[src/rtl/csr_exec_if.sv]
// Bundle between the CSR execute sequencer and its neighbours: decode issue,
// CSR-file strobes and writeback result handshake.
interface csr_exec_if;
  logic        instr_valid;
  logic        instr_ready;
  logic [2:0]  funct3;
  logic [11:0] csr_num;
  logic [31:0] rs1_value;
  logic [4:0]  rs1_zimm;
  logic [4:0]  rd_index;

  logic [11:0] csr_num_out;
  logic        read_csr;
  logic        write_csr;
  logic [2:0]  write_function;
  logic [31:0] write_value;
  logic [31:0] csr_read_value;
  logic        csr_illegal;

  logic        result_valid;
  logic        result_ready;
  logic [4:0]  rd_index_out;
  logic [31:0] rd_value;
  logic        rd_write_enable;
  logic        exception;
  logic        instr_retired;

  modport master (
    output instr_valid, funct3, csr_num, rs1_value, rs1_zimm, rd_index,
           csr_read_value, csr_illegal, result_ready,
    input  instr_ready, csr_num_out, read_csr, write_csr, write_function,
           write_value, result_valid, rd_index_out, rd_value,
           rd_write_enable, exception, instr_retired
  );

  modport slave (
    input  instr_valid, funct3, csr_num, rs1_value, rs1_zimm, rd_index,
           csr_read_value, csr_illegal, result_ready,
    output instr_ready, csr_num_out, read_csr, write_csr, write_function,
           write_value, result_valid, rd_index_out, rd_value,
           rd_write_enable, exception, instr_retired
  );
endinterface

[src/rtl/csr_exec_unit.sv]
// Zicsr execute sequencer: latches one CSR op, strobes the CSR file for the
// read and/or write it needs, and hands the old value back to writeback.
module csr_exec_unit #(
  parameter logic [1:0] PRIV_LEVEL = 2'b11
) (
  input  logic       clock_i,
  input  logic       reset_i,
  input  logic       flush_i,
  csr_exec_if.slave  bus
);

  typedef enum logic [1:0] {S_IDLE, S_READ, S_WRITE, S_RESP} state_e;

  state_e      state_q, state_d;
  logic [2:0]  funct3_q, funct3_d;
  logic [11:0] csr_q, csr_d;
  logic [31:0] src_q, src_d;
  logic [31:0] old_q, old_d;
  logic [4:0]  rd_q, rd_d;
  logic        exc_q, exc_d;
  logic        no_read_q, no_read_d;
  logic        no_write_q, no_write_d;

  logic        accept;
  logic        rd_strobe, wr_strobe;
  logic [31:0] in_src;
  logic        in_rw, in_no_read, in_no_write;
  logic [2:0]  priv_diff;
  logic        in_illegal;
  logic        resp;

  function automatic logic [31:0] csr_new_value(input logic [1:0]  kind,
                                                input logic [31:0] old,
                                                input logic [31:0] src);
    case (kind)
      2'b01:   csr_new_value = src;
      2'b10:   csr_new_value = old | src;
      default: csr_new_value = old & ~src;
    endcase
  endfunction

  assign in_src      = bus.funct3[2] ? {27'b0, bus.rs1_zimm} : bus.rs1_value;
  assign in_rw       = (bus.funct3[1:0] == 2'b01);
  assign in_no_read  = in_rw && (bus.rd_index == 5'd0);
  assign in_no_write = !in_rw && (bus.rs1_zimm == 5'd0);
  // Borrow out of PRIV_LEVEL - csr_num[9:8] means the CSR needs more privilege.
  assign priv_diff   = {1'b0, PRIV_LEVEL} - {1'b0, bus.csr_num[9:8]};
  assign in_illegal  = (bus.funct3[1:0] == 2'b00) || priv_diff[2] ||
                       (!in_no_write && (bus.csr_num[11:10] == 2'b11));

  assign bus.instr_ready = (state_q == S_IDLE) && !flush_i;
  assign accept          = bus.instr_valid && bus.instr_ready;

  always_ff @(posedge clock_i) begin
    if (reset_i) begin
      state_q    <= S_IDLE;
      funct3_q   <= 3'd0;
      csr_q      <= 12'd0;
      src_q      <= 32'd0;
      old_q      <= 32'd0;
      rd_q       <= 5'd0;
      exc_q      <= 1'b0;
      no_read_q  <= 1'b0;
      no_write_q <= 1'b0;
    end else begin
      state_q    <= state_d;
      funct3_q   <= funct3_d;
      csr_q      <= csr_d;
      src_q      <= src_d;
      old_q      <= old_d;
      rd_q       <= rd_d;
      exc_q      <= exc_d;
      no_read_q  <= no_read_d;
      no_write_q <= no_write_d;
    end
  end

  always_comb begin
    state_d    = state_q;
    funct3_d   = funct3_q;
    csr_d      = csr_q;
    src_d      = src_q;
    old_d      = old_q;
    rd_d       = rd_q;
    exc_d      = exc_q;
    no_read_d  = no_read_q;
    no_write_d = no_write_q;
    rd_strobe  = 1'b0;
    wr_strobe  = 1'b0;

    case (state_q)
      S_IDLE: begin
        if (accept) begin
          funct3_d   = bus.funct3;
          csr_d      = bus.csr_num;
          src_d      = in_src;
          old_d      = 32'd0;
          rd_d       = bus.rd_index;
          exc_d      = in_illegal;
          no_read_d  = in_no_read;
          no_write_d = in_no_write;
          if (in_illegal)      state_d = S_RESP;
          else if (in_no_read) state_d = S_WRITE;
          else                 state_d = S_READ;
        end
      end
      S_READ: begin
        rd_strobe = 1'b1;
        if (bus.csr_illegal) begin
          exc_d   = 1'b1;
          state_d = S_RESP;
        end else begin
          old_d   = bus.csr_read_value;
          state_d = no_write_q ? S_RESP : S_WRITE;
        end
      end
      S_WRITE: begin
        wr_strobe = 1'b1;
        if (bus.csr_illegal) exc_d = 1'b1;
        state_d = S_RESP;
      end
      S_RESP: begin
        if (bus.result_ready) state_d = S_IDLE;
      end
      default: state_d = S_IDLE;
    endcase

    // A redirect kills the op outright, including a strobe already due this cycle.
    if (flush_i) begin
      state_d   = S_IDLE;
      rd_strobe = 1'b0;
      wr_strobe = 1'b0;
    end
  end

  assign resp = (state_q == S_RESP) && !flush_i && !reset_i;

  assign bus.read_csr        = rd_strobe && !reset_i;
  assign bus.write_csr       = wr_strobe && !reset_i;
  assign bus.csr_num_out     = csr_q;
  assign bus.write_function  = funct3_q;
  assign bus.write_value     = csr_new_value(funct3_q[1:0], old_q, src_q);
  assign bus.result_valid    = resp;
  assign bus.rd_index_out    = rd_q;
  assign bus.rd_value        = old_q;
  assign bus.rd_write_enable = resp && !exc_q && !no_read_q && (rd_q != 5'd0);
  assign bus.exception       = resp && exc_q;
  assign bus.instr_retired   = resp && bus.result_ready && !exc_q;

endmodule

[src/flat_wrapper.sv]
// flat-port wrapper written by rule: the top's interface ports become plain ports
module csr_exec_unit_flat 
#(
  parameter logic [1:0] PRIV_LEVEL = 2'b11
)
  (clock_i, reset_i, flush_i, bus_instr_valid, bus_funct3, bus_csr_num, bus_rs1_value, bus_rs1_zimm, bus_rd_index, bus_csr_read_value, bus_csr_illegal, bus_result_ready, bus_instr_ready, bus_csr_num_out, bus_read_csr, bus_write_csr, bus_write_function, bus_write_value, bus_result_valid, bus_rd_index_out, bus_rd_value, bus_rd_write_enable, bus_exception, bus_instr_retired);
  csr_exec_if bus_i ();
  input  logic clock_i;
  input  logic reset_i;
  input  logic flush_i;
  input wire logic [$bits(bus_i.instr_valid)-1:0] bus_instr_valid;
  input wire logic [$bits(bus_i.funct3)-1:0] bus_funct3;
  input wire logic [$bits(bus_i.csr_num)-1:0] bus_csr_num;
  input wire logic [$bits(bus_i.rs1_value)-1:0] bus_rs1_value;
  input wire logic [$bits(bus_i.rs1_zimm)-1:0] bus_rs1_zimm;
  input wire logic [$bits(bus_i.rd_index)-1:0] bus_rd_index;
  input wire logic [$bits(bus_i.csr_read_value)-1:0] bus_csr_read_value;
  input wire logic [$bits(bus_i.csr_illegal)-1:0] bus_csr_illegal;
  input wire logic [$bits(bus_i.result_ready)-1:0] bus_result_ready;
  output wire logic [$bits(bus_i.instr_ready)-1:0] bus_instr_ready;
  output wire logic [$bits(bus_i.csr_num_out)-1:0] bus_csr_num_out;
  output wire logic [$bits(bus_i.read_csr)-1:0] bus_read_csr;
  output wire logic [$bits(bus_i.write_csr)-1:0] bus_write_csr;
  output wire logic [$bits(bus_i.write_function)-1:0] bus_write_function;
  output wire logic [$bits(bus_i.write_value)-1:0] bus_write_value;
  output wire logic [$bits(bus_i.result_valid)-1:0] bus_result_valid;
  output wire logic [$bits(bus_i.rd_index_out)-1:0] bus_rd_index_out;
  output wire logic [$bits(bus_i.rd_value)-1:0] bus_rd_value;
  output wire logic [$bits(bus_i.rd_write_enable)-1:0] bus_rd_write_enable;
  output wire logic [$bits(bus_i.exception)-1:0] bus_exception;
  output wire logic [$bits(bus_i.instr_retired)-1:0] bus_instr_retired;
  assign bus_i.instr_valid = bus_instr_valid;
  assign bus_i.funct3 = bus_funct3;
  assign bus_i.csr_num = bus_csr_num;
  assign bus_i.rs1_value = bus_rs1_value;
  assign bus_i.rs1_zimm = bus_rs1_zimm;
  assign bus_i.rd_index = bus_rd_index;
  assign bus_i.csr_read_value = bus_csr_read_value;
  assign bus_i.csr_illegal = bus_csr_illegal;
  assign bus_i.result_ready = bus_result_ready;
  assign bus_instr_ready = bus_i.instr_ready;
  assign bus_csr_num_out = bus_i.csr_num_out;
  assign bus_read_csr = bus_i.read_csr;
  assign bus_write_csr = bus_i.write_csr;
  assign bus_write_function = bus_i.write_function;
  assign bus_write_value = bus_i.write_value;
  assign bus_result_valid = bus_i.result_valid;
  assign bus_rd_index_out = bus_i.rd_index_out;
  assign bus_rd_value = bus_i.rd_value;
  assign bus_rd_write_enable = bus_i.rd_write_enable;
  assign bus_exception = bus_i.exception;
  assign bus_instr_retired = bus_i.instr_retired;
  csr_exec_unit #(.PRIV_LEVEL(PRIV_LEVEL)) u_core (.clock_i(clock_i), .reset_i(reset_i), .flush_i(flush_i), .bus(bus_i));
endmodule
[config.mk]
export PLATFORM = ihp-sg13g2
export DESIGN_NAME = csr_exec_unit_flat
export DESIGN_NICKNAME = d
export VERILOG_FILES = /design/src/rtl/csr_exec_if.sv /design/src/rtl/csr_exec_unit.sv /design/src/flat_wrapper.sv
export SDC_FILE = /design/constraint.sdc
export NUM_CORES = 1
export LEC_CHECK = 0
export ABC_AREA = 1
export BUFFER_PORTS_ARGS = -buffer_cell sg13g2_buf_2
export CAP_MARGIN = 20
export CORE_ASPECT_RATIO = 0.8
export CORE_MARGIN = 20
export CORE_UTILIZATION = 55
export DETAILED_ROUTE_END_ITERATION = 16
export PLACE_DENSITY = 0.85
export SYNTH_ARGS = -nofsm -noshare
export SYNTH_HDL_FRONTEND = slang
export SYNTH_SLANG_ARGS = --single-unit
[constraint.sdc]
create_clock -name clock_i -period 1.65 [get_ports clock_i]
set_clock_uncertainty 0.05 [all_clocks]
set_input_delay 0.2475 -clock clock_i [delete_from_list [all_inputs] [get_ports clock_i]]
set_output_delay 0.2475 -clock clock_i [all_outputs]
set_load 0.01 [all_outputs]
== Yosys cells after proc, flatten, opt, wreduce, memory -nomap -nowiden ==
Cells that the tools add are included.

* Logic and storage cells: 79
* Output and inout port bits: 91
* Input port bits: 95
* Register bits after elaboration: 89

* Add/subtract/negate cells: 1
* Reduce and logical (&&, ||, !) cells: 36
* Eq/ne operators: 11
* Multiplexer cells: 19
* Bitwise logic cells: 3

{| class="wikitable"
|+ Operator list
! operator !! count
|-
| $pmux W32 S2 || 2
|-
| $mux W32 || 3
|-
| $and A32 B32 Y32 || 1
|-
| $not A32 Y32 || 1
|-
| $or A32 B32 Y32 || 1
|-
| $logic_and A1 B1 Y1 || 15
|-
| $logic_not A5 Y1 || 2
|-
| $mux W2 || 5
|-
| $eq A2 B2 Y1 const B || 4
|-
| $pmux W2 S4 || 1
|-
| $mux W1 || 7
|-
| $eq A2 B1 Y1 const B || 3
|-
| $logic_not A1 Y1 || 6
|-
| $reduce_and A3 Y1 || 2
|-
| $reduce_bool A5 Y1 || 1
|-
| $logic_not A2 Y1 || 2
|-
| $ne A2 B1 Y1 const B || 2
|-
| $ne A2 B2 Y1 const B || 2
|-
| $reduce_and A2 Y1 || 2
|-
| $reduce_bool A2 Y1 || 2
|-
| $reduce_or A2 Y1 || 2
|-
| $sub A2 B2 Y3 const A || 1
|-
| $logic_or A1 B1 Y1 || 2
|-
| $pmux W1 S2 || 1
|}

== Depth between registers and ports, before layout ==
Gate-level depths: netlist of the first run.

* Depth after elaboration: 9
* Depth in mapped cells: 10
* Depth with buffers taken out: 9

== Worst setup path after synthesis of the first run ==
OpenSTA, ideal clock, no wires.

* Path type: input -> output
* Start: input reset_i
* End: output bus_rd_write_enable
* Setup slack: 0.534 ns
* Arrival time: 0.818 ns
* Data required time: 1.352 ns
* Path buffers: 1
* Stages on the path: 6
* Path through: buf_2 -> nor2_1 -> inv_1 -> nor2_1 -> nand2_1 -> nor3_1

* Word-level cells in the longest chain between the ends: 5

{| class="wikitable"
|+ RTL lines
! element !! RTL line !! RTL
|-
| from (decl) || flat_wrapper.sv:9 || <nowiki>input logic reset_i;</nowiki>
|-
| $logic_not A1 Y1 || csr_exec_unit.sv:136 || <nowiki>assign resp = (state_q == S_RESP) && !flush_i && !reset_i;</nowiki>
|-
| $logic_and A1 B1 Y1 || csr_exec_unit.sv:136 ||
|-
| net bus_result_valid || flat_wrapper.sv:26 || <nowiki>output wire logic [$bits(bus_i.result_valid)-1:0] bus_result_valid;</nowiki>
|-
| $logic_and A1 B1 Y1 (3 in series) || csr_exec_unit.sv:146 || <nowiki>assign bus.rd_write_enable = resp && !exc_q && !no_read_q && (rd_q != 5'd0);</nowiki>
|-
| to (decl) || flat_wrapper.sv:29 || <nowiki>output wire logic [$bits(bus_i.rd_write_enable)-1:0] bus_rd_write_enable;</nowiki>
|}

The timed path passes the listed nets, and every way through them passes these cells.

== Worst setup path after layout of the first run ==
* Start: register u_core.state_q[0]
* End: register u_core.old_q[5] (netlist: u_core.bus.rd_value[5])

* Word-level cells in the longest chain between the ends: 5
* Elaborated cells between the ends (all ways): 9
* Classes of those cells: eq/ne (3); mux (1); reduce/logical (5)

{| class="wikitable"
|+ RTL lines
! element !! RTL line !! RTL
|-
| from (decl) || csr_exec_unit.sv:14 || <nowiki>state_e state_q, state_d;</nowiki>
|-
| from (signal assigned) || csr_exec_unit.sv:66 || <nowiki>state_q <= state_d;</nowiki>
|-
| $logic_not A2 Y1 || csr_exec_unit.sv:51, csr_exec_unit.sv:91 ||
|-
| $logic_and A1 B1 Y1 || csr_exec_unit.sv:51 || <nowiki>assign bus.instr_ready = (state_q == S_IDLE) && !flush_i;</nowiki>
|-
| $logic_and A1 B1 Y1 || csr_exec_unit.sv:52 || <nowiki>assign accept = bus.instr_valid && bus.instr_ready;</nowiki>
|-
| $ne A2 B1 Y1 (no line) || - ||
|-
| $reduce_and A3 Y1 (no line) || - ||
|-
| to (signal assigned) || csr_exec_unit.sv:70 || <nowiki>old_q <= old_d;</nowiki>
|-
| to (decl) || csr_exec_unit.sv:18 || <nowiki>logic [31:0] old_q, old_d;</nowiki>
|}

Several ways; a longest one is shown, not always the timed one.
A chain may end at the register's enable or synchronous reset.

==> metrics, run 1 <==
row cnt 28; post-synthesis cell count 523; antenna violations before repair 0; Setup TNS Final 0 ns; CP Launch Type register; Hold WC Path Type in -> reg; Fmax 640 MHz; DPL Wire Length about 18000 um; crit-path cells nand2_1, o21ai_1, buf_2, nand3_1, a21oi_1; dpl cell area 0.0104 mm^2; slowest stage delay, CP around 0.48 ns; clock share of power 0.266; Final Max Slew Viols 0; Area Growth Syn to Fin 32.8%; worst setup margin 0.0885 ns; routed vias 4605; placed insts just over 800; crit path time final roughly 1.6 ns; Initial Utilization 0.567; first-pass GRT wire length 32200 um; Clk Latency, worst-skew pair 0.33 ns; clock slew at reported path FFs 0.04 ns; Synth Register Bits approximately 90; vias per cell 5.50; most common cell in the synthesized netlist dfrbpq_1; TritonCTS Buffers 17; Die H 149 um; Peak supply drop 9.04 mV; Worst Path Max Fanout 8; Routed Antenna Nets 0; Cell Pwr Density 452 mW/mm^2; Post-route DRC 0; Switching Power just over 0.9 mW; Buffers on Ports 185; CP endpoint kind register; outcome finished with violations; final wirelength 21600 um; failing checks max-fanout violations; tapcell count 0; number of iterations in the first detailed-routing pass 5; worst setup path class reg -> reg; RSZ-0062 raised after global routing false; MaxCap Viol Count 0; endpoints failing setup 0; wire per inst 25.8 um; synth cell count leaders 89 x dfrbpq_1, 73 x o21ai_1, 65 x a21oi_1, 65 x inv_1, 58 x nand3_1; full die area 0.0262 mm^2; Finished Layout Cells between 800 and 900; drt first-iter violations ~260; I/O pin total between 150 and 200; slowest CP cell o21ai_1; Slew @ Worst Pin 0.560 ns; Netlist cell types 23; Power Total 4.89 mW; CTS Hold Bufs 0; Mapped Area 0.00814 mm^2; Post-Place Worst Slack 0.209 ns; Antenna Diode Count 0; Ys Warns 1; root buffer cell buf_4; Yosys top cell area share 0.535; Clock Path Buffers 2; Comb pwr share 0.105; TritonCTS Sinks 89; share of cells above drive strength 1 0.260; gr usage total 0.110; area of the core 0.0144 mm^2; internal power ~4.0 mW; routability cong. 0.583; Final Util 0.752; cell taking the most area after synthesis dfrbpq_1; H-tree levels 4; Worst Path Arrival roughly 1.7 ns; post-synthesis sequential area ratio 0.535; Final period util 0.946; Avg Inst Size Synth roughly 16 um^2; sequential share of power 0.630; relative max-transition margin 0.777; Worst EP required 1.79 ns; Remaining Overflow, GRT 0; Post-synth top flop dfrbpq_1; Hold WS 0.0397 ns; largest net degree at the start of global routing 17; switching share of power 0.185; CTS tree done; cells taking the most area after synthesis dfrbpq_1 54%, o21ai_1 8.1%, a21oi_1 7.2%; final instance area ~0.011 mm^2; vias in the first global route 4630; final hold vios 0; die width approximately 180 um; nets@finish a little over 900; P_leak 289 nW; max-fanout violation count 1
-- power by group through the flow --
| stage | logic (mW) | registers, mW | clock network, mW |
|---|---|---|---|
| global route | 0.565 | 3.08 | 1.39 |
| CTS | 0.504 | 3.07 | 1.32 |
| finish | 0.512 | 3.08 | 1.30 |
| floorplan | 0.273 | 3.11 | 0 |
| detailed placement | 0.494 | 3.11 | 0 |
| global placement | 0.477 | 3.10 | 0 |
-- logic make-up after synthesis --
family / count (synthesis) / synth area share
flip-flops: 89 / 0.535
AND/OR/NAND/NOR: 160 / 0.160
other: 1 / 0.000891
AO/OA/AOI/OAI: 166 / 0.191
buffers and inverters: 106 / 0.111
XOR/XNOR: 1 / 0.00178
-- layout by cell type (no fill, tap or decap) --
cell type,netlist,routed
and2_1,1,1
nor2b_1,3,3
buf_2,6,191
buf_8,7,18
buf_1,17,47
nor2_1,49,49
buf_4,6,1
inv_2,1,1
o21ai_1,73,73
dfrbpq_1,89,89
xnor2_1,1,1
nand3_1,58,58
inv_4,2,2
inv_1,65,72
nand2_1,37,36
nand2_2,2,3
a22oi_1,28,28
nor2_2,2,2
nand2b_1,1,1
a21oi_1,65,65
tiehi,1,89
nor3_1,7,7
-- state kept, by name (all words and copies together), names as in the netlist --
| name | count |
|---|---|
| u_core.src_q | 32 |
| u_core.no_read_q | 1 |
| u_core.bus.rd_index_out | 5 |
| u_core.exc_q | 1 |
| u_core.bus.rd_value | 32 |
| u_core.no_write_q | 1 |
| u_core.bus.write_function | 3 |
| u_core.state_q | 2 |
| u_core.bus.csr_num_out | 12 |
-- worst paths after layout --
check / from / to / slack [ns] / cells after the start
worst max-delay path: u_core.state_q[0]$_SDFFE_PP0P_ / u_core.bus.rd_value[5]$_SDFFE_PP0P_ / 0.09 / 5
worst max register to register: u_core.state_q[0]$_SDFFE_PP0P_ / u_core.bus.rd_value[5]$_SDFFE_PP0P_ / 0.09 / 5
worst min-delay path: reset_i / u_core.bus.write_function[2]$_SDFFE_PP0P_ / 0.04 / 2
worst min register to register: u_core.bus.csr_num_out[5]$_SDFFE_PP0P_ / u_core.bus.csr_num_out[5]$_SDFFE_PP0P_ / 0.24 / 2
-- metal layers --
layer | GRT usage | routed length (um)
Metal2 | 0.284 | 11300
Metal3 | 0.170 | 9400
Metal4 | 0 | 791
Metal5 | 0 | 13
-- final cells by class --
class	count	area, um^2
sequential	89	4360
fill	655	3560
clock buffer	17	392
multi-input combinational	327	2880
tie	89	646
timing repair buffer	240	2120
inverter	68	383
clock inverter	7	38.1
-- critical path, delay by kind of cell, from the launching register on --
kind            cells  cell delay, ns
compound gates      2            0.61
simple gates        2            0.27
buf+inv             1            0.25
flops               1            0.25
-- what timing repair did --
| action | in CTS | in global routing |
|---|---|---|
| setup buffers | 2 | 0 |
| setup endpoints to repair | 21 | 22 |
| gates resized for setup | 3 | 1 |
| endpoints found under the hold margin | 0 | 0 |
| gates cloned | 0 | 0 |
| pin swaps | 1 | 0 |
No activity file was read; power rests on OpenSTA's default activity.
==> run 2, diff against run 1 <==
--- a/config.mk
+++ b/config.mk
@@ -13,6 +13,7 @@
 export CORE_UTILIZATION = 55
 export DETAILED_ROUTE_END_ITERATION = 16
 export PLACE_DENSITY = 0.85
+export SETUP_SLACK_MARGIN = 0.3
 export SYNTH_ARGS = -nofsm -noshare
 export SYNTH_HDL_FRONTEND = slang
 export SYNTH_SLANG_ARGS = --single-unit
==> run 2 against run 1 <==
Compared with the run above: the run still ends with max-fanout violations unresolved; critical endpoint is now bus_write_value[14]; routed wire length increased by 1.4%; non-clock buffer count increased by 17; largest cell class unchanged; die area unchanged.
==> metrics, run 2 (synthesis results as in run 1) <==
outcome finished with violations; failing checks max-fanout violations; Clk Latency, worst-skew pair 0.33 ns; switching share of power 0.185; sequential share of power 0.620; Remaining Overflow, GRT 0; endpoints failing setup 0; clock share of power 0.262; slowest CP cell dfrbpq_2; final wirelength 21900 um; share of cells above drive strength 1 0.290; area of the core 0.0144 mm^2; RSZ-0062 raised after global routing true; worst path bufs/invs 4; vias in the first global route roughly 4700; root buffer cell buf_4; most common cell after layout, fill and taps aside buf_2; H-tree levels 4; Area Growth Syn to Fin 37.9%; Routed Antenna Nets 0; Buffers on Ports 185; setup slack, reg-to-reg 0.36 ns; final hold vios 0; slowest stage delay, CP 0.19 ns; Cell Pwr Density 442 mW/mm^2; internal power 4.04 mW; max-fanout violation count 1; Setup TNS Final 0 ns; relative max-transition margin 0.917; depth of the most critical reg-to-reg path 6; TritonCTS Buffers 17; number of iterations in the first detailed-routing pass 5; Slew @ Worst Pin 0.208 ns; vias per cell about 5.5; dpl cell area 0.0104 mm^2; Final period util 0.888; Switching Power 0.920 mW; routability cong. 0.583; Worst EP required between 1 and 1.5 ns; Metal4 WL 847 um; row cnt 28; gr usage total 0.111; Clock Path Buffers 2; most frequent cells in the layout 198 x buf_2, 89 x tiehi, 85 x dfrbpq_1; Post-route DRC 0; Critical Path Stages 7; Metal3 WL post-DR between 9000 and 10000 um; Initial Utilization 0.567; drt first-iter violations approximately 310; full die area 0.0262 mm^2; routed vias about 4700; Power Total slightly below 5 mW; clock slew at reported path FFs 0.03 ns; first-pass GRT wire length approximately 33000 um; CP top delay family buffers and inverters; Worst Path Max Fanout 8; Hold WC Path Type in -> reg; Peak supply drop approximately 13 mV; Antenna Diode Count 0; largest net degree at the start of global routing 17; wire per inst 25.6 um; Worst Path Arrival 1.17 ns; TritonCTS Sinks 89; CTS Hold Bufs 0; crit path time final about 1.5 ns; I/O pin total 186; CTS tree done; Comb pwr share 0.118; number of fillers in the final layout 619; die width about 180 um; worst setup path class reg -> out; final instance area 0.0112 mm^2; nets@finish 944; Hold WS roughly 0.036 ns; antenna violations before repair 0; Critical Path Most Common Cell buf_1; CP endpoint kind output port; Final Max Slew Viols 0; CP Launch Type register; tapcell count 0; DPL Wire Length approximately 18000 um; Fmax 683 MHz; crit-path cells buf_1, nand2_2, buf_8, buf_1, nand3_1, o21ai_1, buf_2; Die H 149 um; hold depth 2; MaxCap Viol Count 0; DRT Metal2 WL 11500 um; P_leak 274 nW
## run 2: changes by cell type in the layout (fill, tap and decap cells not counted), sizes merged
| cell | previous run | this run |
|---|---|---|
| buf | 257 | 274 |
## run 2: what timing repair did
item / CTS / global route
resized for setup: 35 / 19
setup buffers: 9 / 10
pin swaps: 4 / 9
setup endpoints to repair: 82 / 69
## run 2: power groups by stage
stage | Clock (mW) | Combinational, mW | Sequential (mW)
after CTS | 1.32 | 0.555 | 3.08
after floorplan | 0 | 0.273 | 3.11
final | 1.30 | 0.585 | 3.08
after global placement | 0 | 0.477 | 3.10
after detailed placement | 0 | 0.494 | 3.11
after global routing | 1.39 | 0.637 | 3.08
## run 2: final cells by class
cell class              instances  area (um^2)  share of cell area
repair buffers                257         2510               0.223
clock buffers                  17          392              0.0349
inverters                      68          383              0.0341
multi-input cells             327         2900               0.258
clock inverters                 7         38.1             0.00339
flip-flops and latches         89         4370               0.389
tie cells                      89          646              0.0575
## run 2: metrics by stage
| step | util | std cells | setup slack, ns |
|---|---|---|---|
| after floorplan | - | 611 | 0.534 |
| after global placement | 0.720 | 811 | 0.262 |
| after detailed placement | 0.720 | 811 | 0.209 |
| after CTS | 0.768 | 844 | 0.203 |
| after global routing | 0.781 | 854 | 0.129 |
| final | 0.781 | 854 | 0.185 |
## run 2: worst reg2reg max path: stages (launching register included)
cell,delay [ns]
dfrbpq_2,0.22
buf_1,0.09
nand2_1,0.10
inv_1,0.20
buf_1,0.21
nand3_1,0.16
a21oi_1,0.12
## run 2: path summary, 6_finish.rpt
kind,startpoint,to
worst max-delay path,u_core.bus.write_function[0]$_SDFFE_PP0P_,bus_write_value[14]
worst min-delay path,reset_i,u_core.bus.write_function[2]$_SDFFE_PP0P_
worst max register to register,u_core.state_q[0]$_SDFFE_PP0P_,u_core.bus.rd_value[5]$_SDFFE_PP0P_
worst min register to register,u_core.bus.csr_num_out[5]$_SDFFE_PP0P_,u_core.bus.csr_num_out[5]$_SDFFE_PP0P_
## run 2: metal layers
layer | vias up | global-route usage | part of all wire
Metal2 | 2131 | 0.286 | 0.52
Metal5 | - | 0 | 0.00041
Metal1 | 2400 | - | -
Metal3 | 165 | 0.172 | 0.44
Metal4 | 2 | 0 | 0.039
==> run 3, diff against run 2 <==
--- a/config.mk
+++ b/config.mk
@@ -9,7 +9,7 @@
 export BUFFER_PORTS_ARGS = -buffer_cell sg13g2_buf_2
 export CAP_MARGIN = 20
 export CORE_ASPECT_RATIO = 0.8
-export CORE_MARGIN = 20
+export CORE_MARGIN = 18
 export CORE_UTILIZATION = 55
 export DETAILED_ROUTE_END_ITERATION = 16
 export PLACE_DENSITY = 0.85
==> run 3 against run 2 <==
Compared with the run above: the run still ends with max-fanout violations unresolved; routed wire length is 1.3% higher; register-to-register slack worse by 0.04 ns; utilization increased by 0.83 points; sequential cell count unchanged; clock power is essentially flat; non-clock buffer count is 10 higher; clock-buffer cell count unchanged; global-route usage up 0.35 points; sequential power hardly changed; maximum frequency is 3.7% higher; cell area grew 0.71%; setup slack gained 0.053 ns.
==> metrics, run 3 (synthesis results as in run 1) <==
Post-Place Worst Slack 0.117 ns; tapcell count 0; relative max-transition margin 0.912; Antenna Diode Count 0; Hold Path End u_core.bus.rd_value[30]$_SDFFE_PP0P_; drt first-iter violations 341; clock slew at reported path FFs 0.04 ns; most frequent cells in the layout 197 x buf_2, 89 x tiehi, 85 x dfrbpq_1; max-fanout violation count 1; Slew @ Worst Pin 0.221 ns; TritonCTS Buffers 17; area of the core 0.0143 mm^2; Setup TNS Final 0 ns; die width 172 um; largest net degree at the start of global routing 17; outcome finished with violations; Clock Path Buffers 2; Cell Pwr Density around 440 mW/mm^2; HP Start bus_csr_read_value[30]; Power Total 4.97 mW; Worst Path Arrival 1.11 ns; depth of the most critical reg-to-reg path 9; worst setup path class reg -> out; wire per inst 25.6 um; Reg2Reg Launch Point u_core.state_q[0]$_SDFFE_PP0P_; number of iterations in the first detailed-routing pass 5; Post-route DRC 0; endpoints failing setup 0; Remaining Overflow, GRT 0; Worst EP required 1.35 ns; full die area 0.0249 mm^2; P_leak 269 nW; worst path bufs/invs 4; H-tree levels 4; share of cells above drive strength 1 0.287; RSZ-0062 raised after global routing true; setup slack, reg-to-reg roughly 0.32 ns; crit path time final about 1.4 ns; Hold WC Path Type in -> reg; antenna violations before repair 0; gr usage total 0.114; crit-path cells xnor2_1, buf_8, buf_8, buf_8, o21ai_1, buf_2; Final Max Slew Viols 0; I/O pin total roughly 190; vias per cell 5.51; Area Growth Syn to Fin 38.9%; Critical Path Most Common Cell buf_8; root buffer cell buf_4; row cnt 28; routability cong. 0.549; slowest stage delay, CP 0.20 ns; vias in the first global route 4673; slowest CP cell dfrbpq_2; Reg2Reg Capture Point u_core.bus.rd_value[8]$_SDFFE_PP0P_; final hold vios 0; Peak supply drop 15.4 mV; CP Launch Type register; Register Area around 0.0044 mm^2; hold depth 3; area of the multi-input gates 0.00290 mm^2; routed vias 4758; nets@finish 954; first-pass GRT wire length 32400 um; Final period util 0.856; Worst Path Max Fanout 6; CP top delay family buffers and inverters; Routed Antenna Nets 0; Clk Latency, worst-skew pair 0.33 ns; Initial Utilization 0.569; final wirelength 22100 um; MaxCap Viol Count 0; DPL Wire Length 17600 um; failing checks max-fanout violations; most common cell after layout, fill and taps aside buf_2; worst setup margin 0.238 ns; number of fillers in the final layout ~610; Die H 145 um; TritonCTS Sinks 89; CTS tree done; Buffers on Ports about 190; Fmax 708 MHz; CP endpoint kind output port
[run 3: cell type report]
class                           count  area share
Multi-Input combinational cell    327       0.256
Clock buffer                       17      0.0346
Tie cell                           89      0.0571
Sequential cell                    89       0.386
Timing Repair Buffer              267       0.228
Inverter                           68      0.0343
Clock inverter                      7     0.00337
[run 3: per-stage QoR]
stage,hold slack [ns],utilization,instance area [um^2],cells
after floorplan,0.235,-,8780,611
after global placement,0.225,0.727,10400,817
after detailed placement,0.228,0.727,10400,818
after CTS,0.00988,0.773,11100,851
after global routing,0.0172,0.790,11300,864
final,0.0443,0.790,11300,864
[run 3: repair_timing]
item | in CTS | in global routing
pin swaps | 9 | 16
setup buffers | 9 | 10
hold buffers | 0 | 3
endpoints found under the hold margin | 0 | 1
endpoints found under the setup margin | 70 | 94
resized for setup | 28 | 18
[run 3: tightest hold or removal path, stage by stage]
cell and delay, ns:
buf_2 0.06, nand3_1 0.04, a21oi_1 0.05
[run 3: where the power goes]
| group | switching [mW] | internal, mW |
|---|---|---|
| clock | 0.557 | 0.744 |
| sequential | 0.0400 | 3.04 |
| combinational | 0.329 | 0.268 |
[run 3: worst max path at each step]
stage	start	endpoint	cells after the start
after floorplan	reset_i	bus_rd_write_enable	6
after global placement	u_core.bus.write_function[0]$_SDFFE_PP0P_	bus_write_value[17]	4
final	u_core.bus.write_function[1]$_SDFFE_PP0P_	bus_write_value[15]	6
after global routing	u_core.bus.write_function[1]$_SDFFE_PP0P_	bus_write_value[15]	6
after detailed placement	u_core.state_q[0]$_SDFFE_PP0P_	u_core.bus.rd_value[27]$_SDFFE_PP0P_	10
after CTS	u_core.bus.write_function[0]$_SDFFE_PP0P_	bus_write_value[15]	6
[run 3: per-layer routing]
metal / vias to the layer above / GRT usage / wire, um
Metal5: - / 0 / 0
Metal4: 0 / 0.00230 / 1010
Metal3: 172 / 0.180 / 9380
Metal2: 2169 / 0.284 / 11800
Metal1: 2417 / - / -
